`src/rtl/fpga_cfg_pkg.sv`:
```
// Shared types and CRC-8 helper for the configuration loader.
// The CRC trailer check is built only when CFG_CRC_EN is defined.
package fpga_cfg_pkg;

   typedef enum logic [2:0] {
      IDLE,
      LOAD,
      CHECK,
      DONE,
      ERR
   } cfg_state_t;

   localparam logic [7:0] CRC8_POLY = 8'h07;
   localparam logic [7:0] CRC8_INIT = 8'h00;

   // One MSB-first CRC-8 step for a single serial bit.
   function automatic logic [7:0] crc8_step(input logic [7:0] crc, input logic din);
      logic fb;
      fb = crc[7] ^ din;
      return {crc[6:0], 1'b0} ^ (fb ? CRC8_POLY : 8'h00);
   endfunction

endpackage

```
`src/rtl/fpga_cfg_loader_if.sv`:
```
// Byte stream into the configuration loader (valid/ready handshake).
interface fpga_cfg_loader_if;

   logic [7:0] s_data;
   logic       s_valid;
   logic       s_ready;

   modport master (output s_data, output s_valid, input s_ready);
   modport slave  (input s_data, input s_valid, output s_ready);

endinterface

```
`src/rtl/fpga_cfg_shifter.sv`:
```
// 8-bit MSB-first serialiser driving the configuration chain head.
// Exposes the outgoing bit for CRC tracking when CFG_CRC_EN is defined.
module fpga_cfg_shifter (
   input  logic       prog_clk,
   input  logic       reset_n,
   input  logic       clr,
   input  logic       load,
   input  logic [7:0] data,
   input  logic       shift,
   input  logic       discard,
`ifdef CFG_CRC_EN
   output logic       msb,
`endif
   output logic       empty,
   output logic       head,
   output logic       shift_en
);

   logic [7:0] sh;
   logic [3:0] sh_cnt;

   always_ff @(posedge prog_clk) begin
      if (!reset_n) begin
         sh       <= '0;
         sh_cnt   <= '0;
         head     <= 1'b0;
         shift_en <= 1'b0;
      end else begin
         shift_en <= 1'b0;
         if (clr || discard) begin
            sh     <= '0;
            sh_cnt <= '0;
         end else if (load) begin
            sh     <= data;
            sh_cnt <= 4'd8;
         end else if (shift) begin
            head     <= sh[7];
            shift_en <= 1'b1;
            sh       <= {sh[6:0], 1'b0};
            sh_cnt   <= sh_cnt - 4'd1;
         end
      end
   end

   always_comb begin
      empty = (sh_cnt == 4'd0);
   end

`ifdef CFG_CRC_EN
   always_comb begin
      msb = sh[7];
   end
`endif

endmodule

```
`src/rtl/fpga_cfg_loader.sv`:
```
// Bitstream loader: FSM and bit counter; holds fabric in reset until CHAIN_LEN bits shifted.
// Define CFG_CRC_EN to add a CRC-8 trailer byte check after the last bit.
module fpga_cfg_loader
   import fpga_cfg_pkg::*;
#(
   parameter int CHAIN_LEN = 64
) (
   input  logic               prog_clk,
   input  logic               reset_n,
   input  logic               start,
   input  logic               abort,
   fpga_cfg_loader_if.slave   s,
   output logic               ccff_head,
   output logic               ccff_shift_en,
   output logic               fabric_reset,
   output logic               busy,
   output logic               cfg_done,
   output logic               cfg_err
);

   localparam int CNT_W = $clog2(CHAIN_LEN + 1);

   cfg_state_t       state;
   logic [CNT_W-1:0] bits_left;
   logic             sh_empty;
   logic             ready;
   logic             accept;
   logic             start_ok;
   logic             clr;
   logic             shift;
   logic             discard;
`ifdef CFG_CRC_EN
   logic             sh_msb;
   logic [7:0]       crc;
`endif

   always_comb begin
      ready = 1'b0;
      case (state)
         LOAD:    ready = sh_empty && (bits_left != '0);
`ifdef CFG_CRC_EN
         CHECK:   ready = 1'b1;
`endif
         default: ready = 1'b0;
      endcase
   end

   always_comb begin
      s.s_ready = ready;
      accept    = s.s_valid && ready;
      start_ok  = start && ((state == IDLE) || (state == DONE) || (state == ERR));
      clr       = abort || start_ok;
      shift     = (state == LOAD) && !sh_empty && (bits_left != '0);
      discard   = (state == LOAD) && (bits_left == '0);
   end

   fpga_cfg_shifter u_shifter (
      .prog_clk (prog_clk),
      .reset_n  (reset_n),
      .clr      (clr),
      .load     (accept && (state == LOAD)),
      .data     (s.s_data),
      .shift    (shift),
      .discard  (discard),
`ifdef CFG_CRC_EN
      .msb      (sh_msb),
`endif
      .empty    (sh_empty),
      .head     (ccff_head),
      .shift_en (ccff_shift_en)
   );

   always_ff @(posedge prog_clk) begin
      if (!reset_n) begin
         state        <= IDLE;
         bits_left    <= '0;
         fabric_reset <= 1'b1;
         busy         <= 1'b0;
         cfg_done     <= 1'b0;
         cfg_err      <= 1'b0;
`ifdef CFG_CRC_EN
         crc          <= CRC8_INIT;
`endif
      end else if (abort) begin
         state        <= IDLE;
         bits_left    <= '0;
         fabric_reset <= 1'b1;
         busy         <= 1'b0;
         cfg_done     <= 1'b0;
         cfg_err      <= 1'b0;
      end else begin
         case (state)
            IDLE, DONE, ERR: begin
               if (start) begin
                  state        <= LOAD;
                  bits_left    <= CNT_W'(CHAIN_LEN);
                  fabric_reset <= 1'b1;
                  busy         <= 1'b1;
                  cfg_done     <= 1'b0;
                  cfg_err      <= 1'b0;
`ifdef CFG_CRC_EN
                  crc          <= CRC8_INIT;
`endif
               end
            end
            LOAD: begin
               // bits_left hits zero on the edge of the last shift, so the
               // final shift_en pulse is already out when we leave LOAD.
               if (bits_left == '0) begin
`ifdef CFG_CRC_EN
                  state <= CHECK;
`else
                  state        <= DONE;
                  fabric_reset <= 1'b0;
                  busy         <= 1'b0;
                  cfg_done     <= 1'b1;
`endif
               end else if (shift) begin
                  bits_left <= bits_left - 1'b1;
`ifdef CFG_CRC_EN
                  crc       <= crc8_step(crc, sh_msb);
`endif
               end
            end
`ifdef CFG_CRC_EN
            CHECK: begin
               if (accept) begin
                  busy <= 1'b0;
                  if (s.s_data == crc) begin
                     state        <= DONE;
                     fabric_reset <= 1'b0;
                     cfg_done     <= 1'b1;
                  end else begin
                     state   <= ERR;
                     cfg_err <= 1'b1;
                  end
               end
            end
`endif
            default: state <= IDLE;
         endcase
      end
   end

endmodule

```
`src/flat_wrapper.sv`:
```
// flat-port wrapper written by rule: the top's interface ports become plain ports
module fpga_cfg_loader_flat import fpga_cfg_pkg::*;
#(
   parameter int CHAIN_LEN = 64
)
  (prog_clk, reset_n, start, abort, ccff_head, ccff_shift_en, fabric_reset, busy, cfg_done, cfg_err, s_s_data, s_s_valid, s_s_ready);
  fpga_cfg_loader_if s_i ();
  input  logic prog_clk;
  input  logic reset_n;
  input  logic start;
  input  logic abort;
  output logic ccff_head;
  output logic ccff_shift_en;
  output logic fabric_reset;
  output logic busy;
  output logic cfg_done;
  output logic cfg_err;
  input wire logic [$bits(s_i.s_data)-1:0] s_s_data;
  input wire logic [$bits(s_i.s_valid)-1:0] s_s_valid;
  output wire logic [$bits(s_i.s_ready)-1:0] s_s_ready;
  assign s_i.s_data = s_s_data;
  assign s_i.s_valid = s_s_valid;
  assign s_s_ready = s_i.s_ready;
  fpga_cfg_loader #(.CHAIN_LEN(CHAIN_LEN)) u_core (.prog_clk(prog_clk), .reset_n(reset_n), .start(start), .abort(abort), .s(s_i), .ccff_head(ccff_head), .ccff_shift_en(ccff_shift_en), .fabric_reset(fabric_reset), .busy(busy), .cfg_done(cfg_done), .cfg_err(cfg_err));
endmodule
```
`config.mk`:
```
export PLATFORM = asap7
export DESIGN_NAME = fpga_cfg_loader_flat
export DESIGN_NICKNAME = d
export VERILOG_FILES = /design/src/rtl/fpga_cfg_pkg.sv /design/src/rtl/fpga_cfg_loader_if.sv /design/src/rtl/fpga_cfg_shifter.sv /design/src/rtl/fpga_cfg_loader.sv /design/src/flat_wrapper.sv
export SDC_FILE = /design/constraint.sdc
export NUM_CORES = 1
export LEC_CHECK = 0
export ABC_AREA = 0
export BUFFER_PORTS_ARGS = -buffer_cell BUFx2_ASAP7_75t_R
export CORE_AREA = 2 2 8.3 10
export CORNER = WC
export DETAILED_ROUTE_END_ITERATION = 7
export DIE_AREA = 0 0 10.3 12
export HOLD_SLACK_MARGIN = 6.0
export PLACE_DENSITY = 0.7
export REMOVE_ABC_BUFFERS = 1
export SETUP_SLACK_MARGIN = 10.0
export SLEW_MARGIN = 20
export SYNTH_ARGS = -nofsm -noshare
export SYNTH_HDL_FRONTEND = slang
export SYNTH_SLANG_ARGS = --single-unit
export TNS_END_PERCENT = 10
```
`constraint.sdc`:
```
# times in ps, capacitances in fF
create_clock -name prog_clk -period 750 [get_ports prog_clk]
set_input_delay 150 -clock prog_clk [delete_from_list [all_inputs] [get_ports prog_clk]]
set_output_delay 150 -clock prog_clk [all_outputs]
set_load 0.5 [all_outputs]
```
---- Yosys cells after proc, flatten, opt, wreduce, memory -nomap -nowiden ----
Cells that the tools add are included.
operators by class
  add/sub/neg operators ................... 2
  equal/unequal tests ..................... 7
  multiplexer cells ....................... 19
  bitwise logic cells ..................... 3
  reductions and logical operators ........ 26
operators by type and width
  kind                 number
  $mux 7               3
  $mux 8               2
  $pmux 7 s2           1
  $mux 4               2
  $logic_and 1x1->1    7
  $logic_not 7->1      1
  $reduce_bool 7->1    1
  $sub 7x1->7 const B  1
  $mux 1               6
  $mux 3               2
  $ne 2x2->1 const B   3
  $pmux 3 s2           1
  $reduce_and 3->1     2
  $reduce_or 3->1      2
  $logic_not 4->1      1
  $logic_or 1x1->1     4
  $pmux 1 s2           2
  $reduce_and 4->1     1
  $reduce_bool 2->1    2
  $reduce_or 2->1      2
  $sub 4x1->4 const B  1
  $eq 3x1->1 const B   1
  $eq 3x2->1 const B   1
  $eq 3x3->1 const B   1
  other kinds (5)      7
word-level totals
  register bits after elaboration ......... 27
  input port bits ......................... 13
  logic and storage cells ................. 67

---- Logic depth before layout (Yosys ltp) ----
Gate-level depths: netlist of the first run.
  word-level depth ........................ 8
  mapped depth ............................ 6
  depth with buffers taken out ............ 5

---- By module ----
Synthesis of the first run repeated with hierarchy kept, for this count alone.
unflattened totals
  cell total of the unflattened synthesis .. 167
  area, all modules ....................... 20.879 µm²
by module, submodules not included
  module            instances  cells an instance  area an instance (µm²)  sequential area each (µm²)
  fpga_cfg_loader   1          88                 10.950                  3.499
  fpga_cfg_shifter  1          79                 9.929                   4.082

---- Least setup slack after synthesis of the first run ----
No wires, ideal clock.
  path type ............................... register to output
  start point ............................. register u_core.bits_left[0]
  end point ............................... output port s_s_ready
  arrival ................................. 253.8 ps
  data required time ...................... 600.0 ps
  path slack .............................. 346.2 ps
  stages on the path, launching flop included .. 5
  cell sequence ........................... DFFHQNx1 AND4x2 NAND2x1 AND3x1 BUFx6f
between the ends
  cells in the longest elaborated chain, start to end .. 3
RTL lines
  item                      RTL line                source
  start: declaration        fpga_cfg_loader.sv:24   logic [CNT_W-1:0] bits_left;
  start signal: assignment  fpga_cfg_loader.sv:96   bits_left <= CNT_W'(CHAIN_LEN);
  start signal: assignment  fpga_cfg_loader.sv:119  bits_left <= bits_left - 1'b1;
  $reduce_bool 7->1         fpga_cfg_loader.sv:40   LOAD: ready = sh_empty && (bits_left != '0);
  $logic_and 1x1->1         fpga_cfg_loader.sv:40
  $mux 1                    fpga_cfg_loader.sv:39   case (state)
  end: declaration          flat_wrapper.sv:20      output wire logic [$bits(s_i.s_ready)-1:0] s_s_ready;
No other way between the ends.

---- Worst setup path after layout of the first run ----
Ends and elaborated chain as after synthesis.

==> results.json, run 1 <==
{
  "wirelength_um": 326,
  "async_flop_share": 0,
  "clock_sinks": 26,
  "synth_fa_ha_area_frac": 0,
  "power.density_mw_per_mm2": 2480,
  "cts-htree-levels": 1,
  "fin_area_um2": 21.4,
  "finalCriticalPeriod_ps": 549,
  "synth_xor_area_frac": 0.0519,
  "ant_nets": 0,
  "cts_setup_buffers": 0,
  "fmax_mhz": 1820,
  "cts.clk_slew.worst_paths_ps": 65,
  "utilization": 0.441,
  "gp_congestion": 0.497,
  "cts_resized": 0,
  "whs_ps": 78.5,
  "grt_pass1_wl_um": 547,
  "leakagePower_uw": 0.265,
  "fin_tns_setup_ps": 0,
  "tightest_slew_ps": 91.9,
  "grt_pass1_vias": 1243,
  "crit_fanout": 9,
  "synth_area_leaders": "DFFHQNx1 40%, AND3x1 5.6%, OA21x2 5.4%",
  "synth_compound_area_frac": 0.204,
  "die_h_um": 12,
  "synth_top_area_frac": 0.403,
  "synthSimpleGateAreaFrac": 0.257,
  "cts_buffer_depth": 2,
  "io_pins": 20,
  "layout_commonest_cell": "DFFHQNx1",
  "critical_path_required_ps": 600,
  "grt_max_degree": 14,
  "grt.overflow.total": 0,
  "dieArea_um2": 124,
  "drt_first_pass_iters": 4,
  "slew_violations": 0,
  "die_w_um": 10.3,
  "cap_viol_max_count": 0,
  "nets": 174,
  "cts_buffers": 3,
  "worst_slew_margin_rel": 0.713,
  "layout-area-overhead-vs-synth_pct": 13.9,
  "rsz0062_at_grt": "no",
  "fin_worst_skew_ps": 6.57,
  "peakVddDrop_v": 0.000474,
  "route.detailed.drc": 0,
  "cts_tree": "built",
  "final_cell_mix": "26 x DFFHQNx1, 21 x INVx1, 21 x BUFx2",
  "hold_class": "reg2reg",
  "syn-cell-area_um2": 18.8,
  "min_period_over_period": 0.732,
  "yosysTopAreaCell": "DFFHQNx1",
  "synth_comb_area_leader": "simple AND/OR/NAND/NOR gates",
  "netlist-cell-type-count": 33,
  "arrival_ps": 399,
  "yosys_register_bits": 26,
  "drt_iter0_markers": 31,
  "vias_per_cell": 5.71,
  "place_hpwl_um": 262,
  "placementRows": 29,
  "core-area_um2": 48.6,
  "setup.worst_path.end_class": "output pin",
  "hold_buffers": 0,
  "critPathLaunchType": "flop",
  "wl_per_cell_um": 1.50,
  "io_buffers": 18,
  "synthFlopType": "DFFHQNx1",
  "total_power_uw": 53.1,
  "clk_latency_ps": 74,
  "start_util": 0.387,
  "synth-seq-area-share": 0.403,
  "cts-root-buf": "BUFx2",
  "timing_hold_violations_final": 0,
  "yosys_warnings": 1,
  "track_usage": 0.0322,
  "num_vias": 1239,
  "setup_viol": 0,
  "synthCells": 144,
  "drive_gt1_frac": 0.321,
  "status": "complete, no violations",
  "placed_area_um2": 21.2,
  "antenna_cells": 0,
  "crit_type": "reg2out",
  "synth_area_per_cell_um2": 0.131
}
## layer usage
layer / track usage / up-vias / wire [um]
M1: - / 519 / -
M2: 0.0594 / 668 / 120
M3: 0.0698 / 36 / 169
M4: 0.0159 / 16 / 24
M5: 0.0108 / 0 / 11
M6: 0 / 0 / 0
M7: 0 / - / 0
## critical path: stages (launching register included)
cell and delay, ps:
DFFHQNx1 113, AND4x2 82, NAND2x1 29, AND3x1 56, BUFx2 44
## per-stage QoR
step | instances | setup WS, ps
3_3_place_gp | 214 | 301
5_1_grt | 217 | 178
2_1_floorplan | 138 | 359
6_report | 217 | 201
3_5_place_dp | 214 | 297
4_1_cts | 217 | 200
## state kept, by name (all words and copies together) (netlist names)
register,count
u_core.u_shifter.shift_en,1
u_core.cfg_done,1
u_core.bits_left,7
u_core.busy,1
u_core.state,2
u_core.u_shifter.head,1
u_core.u_shifter.sh,8
u_core.u_shifter.sh_cnt,4
u_core.fabric_reset,1
## cell usage after synthesis (all sizes together) (6+ instances only)
cell    instances
AND2            7
OR3             6
BUF             6
DFFHQN         26
NAND2           7
NOR2            8
AND3           13
AO32            8
AO21            6
INV            21
AOI21           6
OA21           10
## cell type report
class	count	area [um2]
tie	1	0.0437
fill	269	27.2
multi-input combinational	90	9.67
sequential	26	7.58
inverter	21	0.919
clock buffer	3	0.219
tap	58	1.69
timing repair buffer	18	1.31
## power breakdown
part	switching, uW	total (uW)	internal [uW]
registers	0.477	33.3	32.7
logic	3.95	7.29	3.14
clock network	9.24	12.5	3.26
total	13.7	53.1	39.1
## final timing paths
check | start | to | slack (ps) | cells after the start
max | u_core.bits_left[0] | s_s_ready | 201 | 4
min | u_core.cfg_done | u_core.cfg_done | 78 | 1
max reg2reg | u_core.u_shifter.sh_cnt[0] | u_core.u_shifter.sh_cnt[1] | 358 | 5
min reg2reg | u_core.cfg_done | u_core.cfg_done | 78 | 1
## logic make-up after synthesis
group / Yosys count
AO/OA/AOI/OAI: 35
XOR/XNOR: 6
buffers and inverters: 27
flip-flops: 26
other: 1
AND/OR/NAND/NOR: 49
Note: power is estimated with default switching activity, not from simulation.
==> run 2: changes to the inputs <==
Settings changed: PLACE_DENSITY 0.7 to 0.72.
Clock period 750 ps to 490 ps, I/O delays scaled along.
==> run 2 against run 1 <==
  * Sequential share of layout area down 1.2 points
  * Combinational power rose by 62%
  * Clock skew grew 1.6 ps
  * Sequential power grew 52%
  * Final area is 3.5% higher
  * Core utilization rose by 1.5 points
  * Clock-buffer cell count stayed put
  * Via count rose by 1.5%
  * Global-route usage about the same
  * Die area unchanged
  * Clock power is 49% higher
  * Critical path depth stayed put
  * Critical path type unchanged
  * Largest power group unchanged
  * Highest routed layer unchanged
==> results.json, run 2 (same netlist as run 1, synthesis figures left out) <==
{
  "vias_per_cell": 5.54,
  "layout_commonest_cell": "BUFx2",
  "drt_iter0_markers": 21,
  "fmax_mhz": 2160,
  "largestRegisters": "u_core.u_shifter.sh x8, u_core.bits_left x7, u_core.u_shifter.sh_cnt x4",
  "reg2reg_depth": 6,
  "start_util": 0.387,
  "leakagePower_uw": 0.280,
  "hold_buffers": 0,
  "arrival_ps": 364,
  "min_from": "reset_n",
  "io_pins": 20,
  "critPathLaunchType": "flop",
  "min_path_cells": 2,
  "status": "complete, no violations",
  "core-area_um2": 48.6,
  "cp_cell_sequence": "AND3x1 > NAND2x1 > AND3x2 > BUFx2",
  "wirelength_um": 344,
  "multi_input_area_um2": 9.68,
  "cts-htree-levels": 1,
  "reg2reg_to": "u_core.u_shifter.sh_cnt[2]",
  "grt_pass1_vias": 1222,
  "holdPathEnd": "u_core.u_shifter.head",
  "route.detailed.drc": 0,
  "cpPeakStageDelay_ps": 105,
  "io_buffers": 18,
  "fill_cells": 249,
  "final_cell_mix": "31 x BUFx2, 26 x DFFHQNx1, 21 x INVx1",
  "peakVddDrop_v": 0.000825,
  "r2r_start": "u_core.state[0]",
  "gp_congestion": 0.493,
  "critical_path_required_ps": 392,
  "min_period_over_period": 0.943,
  "cap_viol_max_count": 0,
  "ant_nets": 0,
  "placementRows": 29,
  "num_vias": 1257,
  "rsz0062_at_grt": "no",
  "tightest_slew_ps": 91.7,
  "layout-area-overhead-vs-synth_pct": 17.8,
  "largest_register_ff_count": 8,
  "cts_buffers": 3,
  "grt_pass1_wl_um": 547,
  "clock_sinks": 26,
  "wl_per_cell_um": 1.52,
  "track_usage": 0.0327,
  "worst_slew_margin_rel": 0.713,
  "hold_class": "in2reg",
  "finalCriticalPeriod_ps": 462,
  "cts-root-buf": "BUFx2",
  "cts_tree": "built",
  "drive_gt1_frac": 0.367,
  "regMostFlops": "u_core.u_shifter.sh",
  "seq_area_um2": 7.58,
  "total_power_uw": 81.0,
  "clk_latency_ps": 74,
  "cts.clk_slew.worst_paths_ps": 65,
  "fin_tns_setup_ps": 0,
  "critPathSlowestCell": "DFFHQNx1",
  "cp.depth": 4,
  "power.density_mw_per_mm2": 3650,
  "setup.worst_path.end_class": "output pin",
  "worst-path-buf-inv": 1,
  "cts_buffer_depth": 2,
  "nets": 184,
  "fin_worst_skew_ps": 8.17,
  "place_hpwl_um": 269,
  "crit_fanout": 9,
  "grt.overflow.total": 0,
  "setup_viol": 0,
  "cp_top_family": "simple AND/OR/NAND/NOR gates",
  "grt_max_degree": 14,
  "crit_type": "reg2out",
  "antenna_cells": 0,
  "slew_violations": 0,
  "timing_hold_violations_final": 0,
  "drt_first_pass_iters": 2,
  "die_h_um": 12,
  "dieArea_um2": 124,
  "die_w_um": 10.3,
  "reg2reg_setup_slack_ps": 87
}
## run 2: power by group
group	switching (uW)	internal (uW)
Combinational	6.39	5.17
Sequential	0.507	50.1
Clock	13.6	4.99
Total	20.5	60.2
## run 2: cell type report
class / count / share of cell area
Multi-Input combinational cell: 90 / 0.437
Tie cell: 1 / 0.00197
Sequential cell: 26 / 0.342
Timing Repair Buffer: 28 / 0.0920
Clock buffer: 3 / 0.00986
Tap cell: 58 / 0.0763
Inverter: 21 / 0.0414
## run 2: through the flow
stage / area, um2 / hold WS [ps] / setup WS (ps) / std cells / util
2_1_floorplan: 18.2 / 75.7 / 119 / 138 / -
3_3_place_gp: 21.2 / 78.7 / 93.5 / 214 / 0.436
3_5_place_dp: 21.2 / 78.0 / 87.2 / 214 / 0.436
4_1_cts: 21.7 / 44.5 / 19.5 / 221 / 0.447
5_1_grt: 22.2 / 40.1 / 10.4 / 227 / 0.456
6_report: 22.2 / 45.0 / 27.9 / 227 / 0.456
## run 2: worst max path at each step
| stage | from | endpoint |
|---|---|---|
| 2_1_floorplan | u_core.u_shifter.sh_cnt[0] | u_core.bits_left[1] |
| 6_report | u_core.bits_left[5] | s_s_ready |
| 4_1_cts | u_core.bits_left[3] | s_s_ready |
| 3_5_place_dp | u_core.bits_left[0] | s_s_ready |
| 3_3_place_gp | u_core.bits_left[0] | s_s_ready |
| 5_1_grt | u_core.bits_left[5] | s_s_ready |
## run 2: routing by layer
layer / global-route usage / vias up / routed length [um]
M1: - / 538 / -
M2: 0.0605 / 655 / 125
M3: 0.0693 / 51 / 173
M4: 0.0162 / 13 / 29
M5: 0.0127 / 0 / 16
M6: 0 / 0 / 0
M7: 0 / - / 0
## run 2: what timing repair did
action                                  4_1_cts  5_1_grt
resized for setup                             1        0
setup buffers                                 4        6
endpoints found under the setup margin        1        1
==> run 3: changes to the inputs <==
Settings changed: ABC_AREA 0 to 1, CORE_AREA 2 2 8.3 10 to 2 2 8.8 10.7, DIE_AREA 0 0 10.3 12 to 0 0 10.8 12.7, GPL_TIMING_DRIVEN from default to 0.
==> run 3 against run 2 <==
  * Worst setup slack lost 3.4 ps
  * Final area grew 15%
  * Clock skew grew 2.4 ps
  * Register-to-register slack lost 57 ps
  * Critical endpoint unchanged
  * Largest power group unchanged
==> results.json, run 3 <==
{
  "synth_area_leaders": "DFFHQNx1 34%, AOI21x1 16%, NAND2x1 12%",
  "crit_type": "reg2out",
  "start_util": 0.396,
  "largestRegisters": "u_core.u_shifter.sh x8, u_core.bits_left x7, u_core.u_shifter.sh_cnt x4",
  "synth_common_cells": "30 x AOI21x1, 30 x NAND2x1, 26 x DFFHQNx1, 22 x INVx1, 10 x NOR2x1",
  "leakagePower_uw": 0.279,
  "fill_cells": 298,
  "worst-path-buf-inv": 1,
  "die_h_um": 12.7,
  "cts-root-buf": "BUFx2",
  "fin_tns_setup_ps": 0,
  "yosys_register_bits": 26,
  "cap_viol_max_count": 0,
  "placed_area_um2": 25.0,
  "fin_area_um2": 25.5,
  "numPlacedInstances": 252,
  "ant_nets": 0,
  "cts.clk_slew.worst_paths_ps": 75,
  "fin_worst_skew_ps": 10.6,
  "vias_per_cell": 5.31,
  "layout-area-overhead-vs-synth_pct": 14.7,
  "whs_ps": 40.7,
  "dieArea_um2": 137,
  "async_flop_share": 0,
  "rsz0062_at_grt": "no",
  "setup_viol": 0,
  "grt.overflow.total": 0,
  "arrival_ps": 368,
  "num_vias": 1370,
  "wirelength_um": 350,
  "cts-htree-levels": 1,
  "setup.worst_path.end_class": "output pin",
  "core-area_um2": 56.0,
  "utilization": 0.454,
  "place_hpwl_um": 274,
  "io_pins": 20,
  "grt_pass1_wl_um": 589,
  "die_w_um": 10.8,
  "fin_cells": 258,
  "clock_sinks": 26,
  "status": "complete, no violations",
  "grt_max_degree": 15,
  "seq_area_um2": 7.58,
  "drive_gt1_frac": 0.265,
  "cp_cell_sequence": "AND3x1 > NAND2x2 > NOR2x1 > BUFx2",
  "route.m4.wl_um": 24,
  "critPathLaunchType": "flop",
  "worst_slew_margin_rel": 0.579,
  "reg2reg_setup_slack_ps": 30,
  "drt_iter0_markers": 12,
  "placementRows": 31,
  "cts_buffer_depth": 2,
  "netlist-cell-type-count": 28,
  "power.density_mw_per_mm2": 3400,
  "nets": 210,
  "min_period_over_period": 0.950,
  "wl_m3_um": 168,
  "cts_tree": "built",
  "synth_area_per_cell_um2": 0.127,
  "route.detailed.drc": 0,
  "critical_path_required_ps": 392,
  "yosysTopAreaCell": "DFFHQNx1",
  "largest_register_ff_count": 8,
  "hold_class": "in2reg",
  "wl_m2_um": 141,
  "cpPeakStageDelay_ps": 117,
  "final_cell_mix": "30 x NAND2x1, 30 x AOI21x1, 26 x DFFHQNx1",
  "io_buffers": 18,
  "yosys_warnings": 1,
  "synthFlopType": "DFFHQNx1",
  "multi_input_area_um2": 12.9,
  "critPathSlowestCell": "DFFHQNx1",
  "finalCriticalPeriod_ps": 466,
  "fmax_mhz": 2150,
  "synthCells": 175,
  "tightest_slew_ps": 135,
  "clk_latency_ps": 79,
  "regMostFlops": "u_core.u_shifter.sh",
  "drt_first_pass_iters": 3,
  "timing_hold_violations_final": 0,
  "slew_violations": 0,
  "cp_top_family": "simple AND/OR/NAND/NOR gates",
  "peakVddDrop_v": 0.000974,
  "grt_pass1_vias": 1387,
  "gp_congestion": 0.509,
  "crit_fanout": 7,
  "cts_buffers": 3,
  "synth-seq-area-share": 0.341,
  "hold_buffers": 0,
  "synth_top_area_frac": 0.341,
  "wl_per_cell_um": 1.36,
  "track_usage": 0.0330,
  "syn-cell-area_um2": 22.2,
  "antenna_cells": 0
}
-- run 3: cell count changes after synthesis, sizes merged, moves of 5 or more --
cell	previous run	this run
NOR3	1	8
OR3	6	1
AOI21	6	30
AO32	8	0
AND3	13	3
INV	21	28
OA21	10	4
NAND2	7	36
-- run 3: through the flow --
stage	setup slack [ps]	power, uW
after floorplan	50.8	62.3
after global placement	13.0	65.1
after detailed placement	9.31	65.2
after CTS	25.2	86.6
after global routing	12.4	88.8
final	24.4	86.5
-- run 3: routing by layer --
layer,up-vias,track usage,share of wire
M7,-,0,0
M6,0,0,0
M5,0,0.0171,0.043
M4,11,0.0138,0.069
M3,34,0.0646,0.48
M2,732,0.0655,0.40
M1,593,-,-
-- run 3: where the power goes --
group / total (uW) / switching [uW] / internal [uW]
logic: 12.4 / 7.73 / 4.49
registers: 50.7 / 0.643 / 50.0
clock network: 23.3 / 15.5 / 7.86
total: 86.5 / 23.8 / 62.4
-- run 3: kinds of logic (layout without fill, tap and decap cells) --
group | after synthesis | count (layout) | share of synthesized area
compound gates | 46 | 46 | 0.230
flops | 26 | 26 | 0.341
simple gates | 68 | 68 | 0.328
buf+inv | 31 | 52 | 0.0775
other cells | 1 | 1 | 0.00197
xor+xnor | 3 | 3 | 0.0217
-- run 3: cell type report --
type	count	area share
inverter	28	0.0544
tie	1	0.00172
tap	62	0.0710
timing repair buffer	20	0.0572
sequential	26	0.298
clock buffer	4	0.0132
multi-input combinational	117	0.505
-- run 3: worst paths after layout --
check / from / endpoint / depth (start not counted)
max: u_core.u_shifter.sh_cnt[0] / s_s_ready / 4
min: reset_n / u_core.u_shifter.head / 3
max reg2reg: u_core.u_shifter.sh_cnt[0] / u_core.u_shifter.sh[6] / 6
min reg2reg: u_core.cfg_done / u_core.cfg_done / 1
-- run 3: tightest hold or removal path: cells and delay by family --
kind / cells / cell delay [ps]
buffers and inverters: 1 / 28
AO/OA/AOI/OAI: 2 / 23
-- run 3: repair_timing --
item | in CTS | in global routing
resized for setup | 0 | 0
endpoints found under the setup margin | 4 | 0
setup buffers | 2 | 0
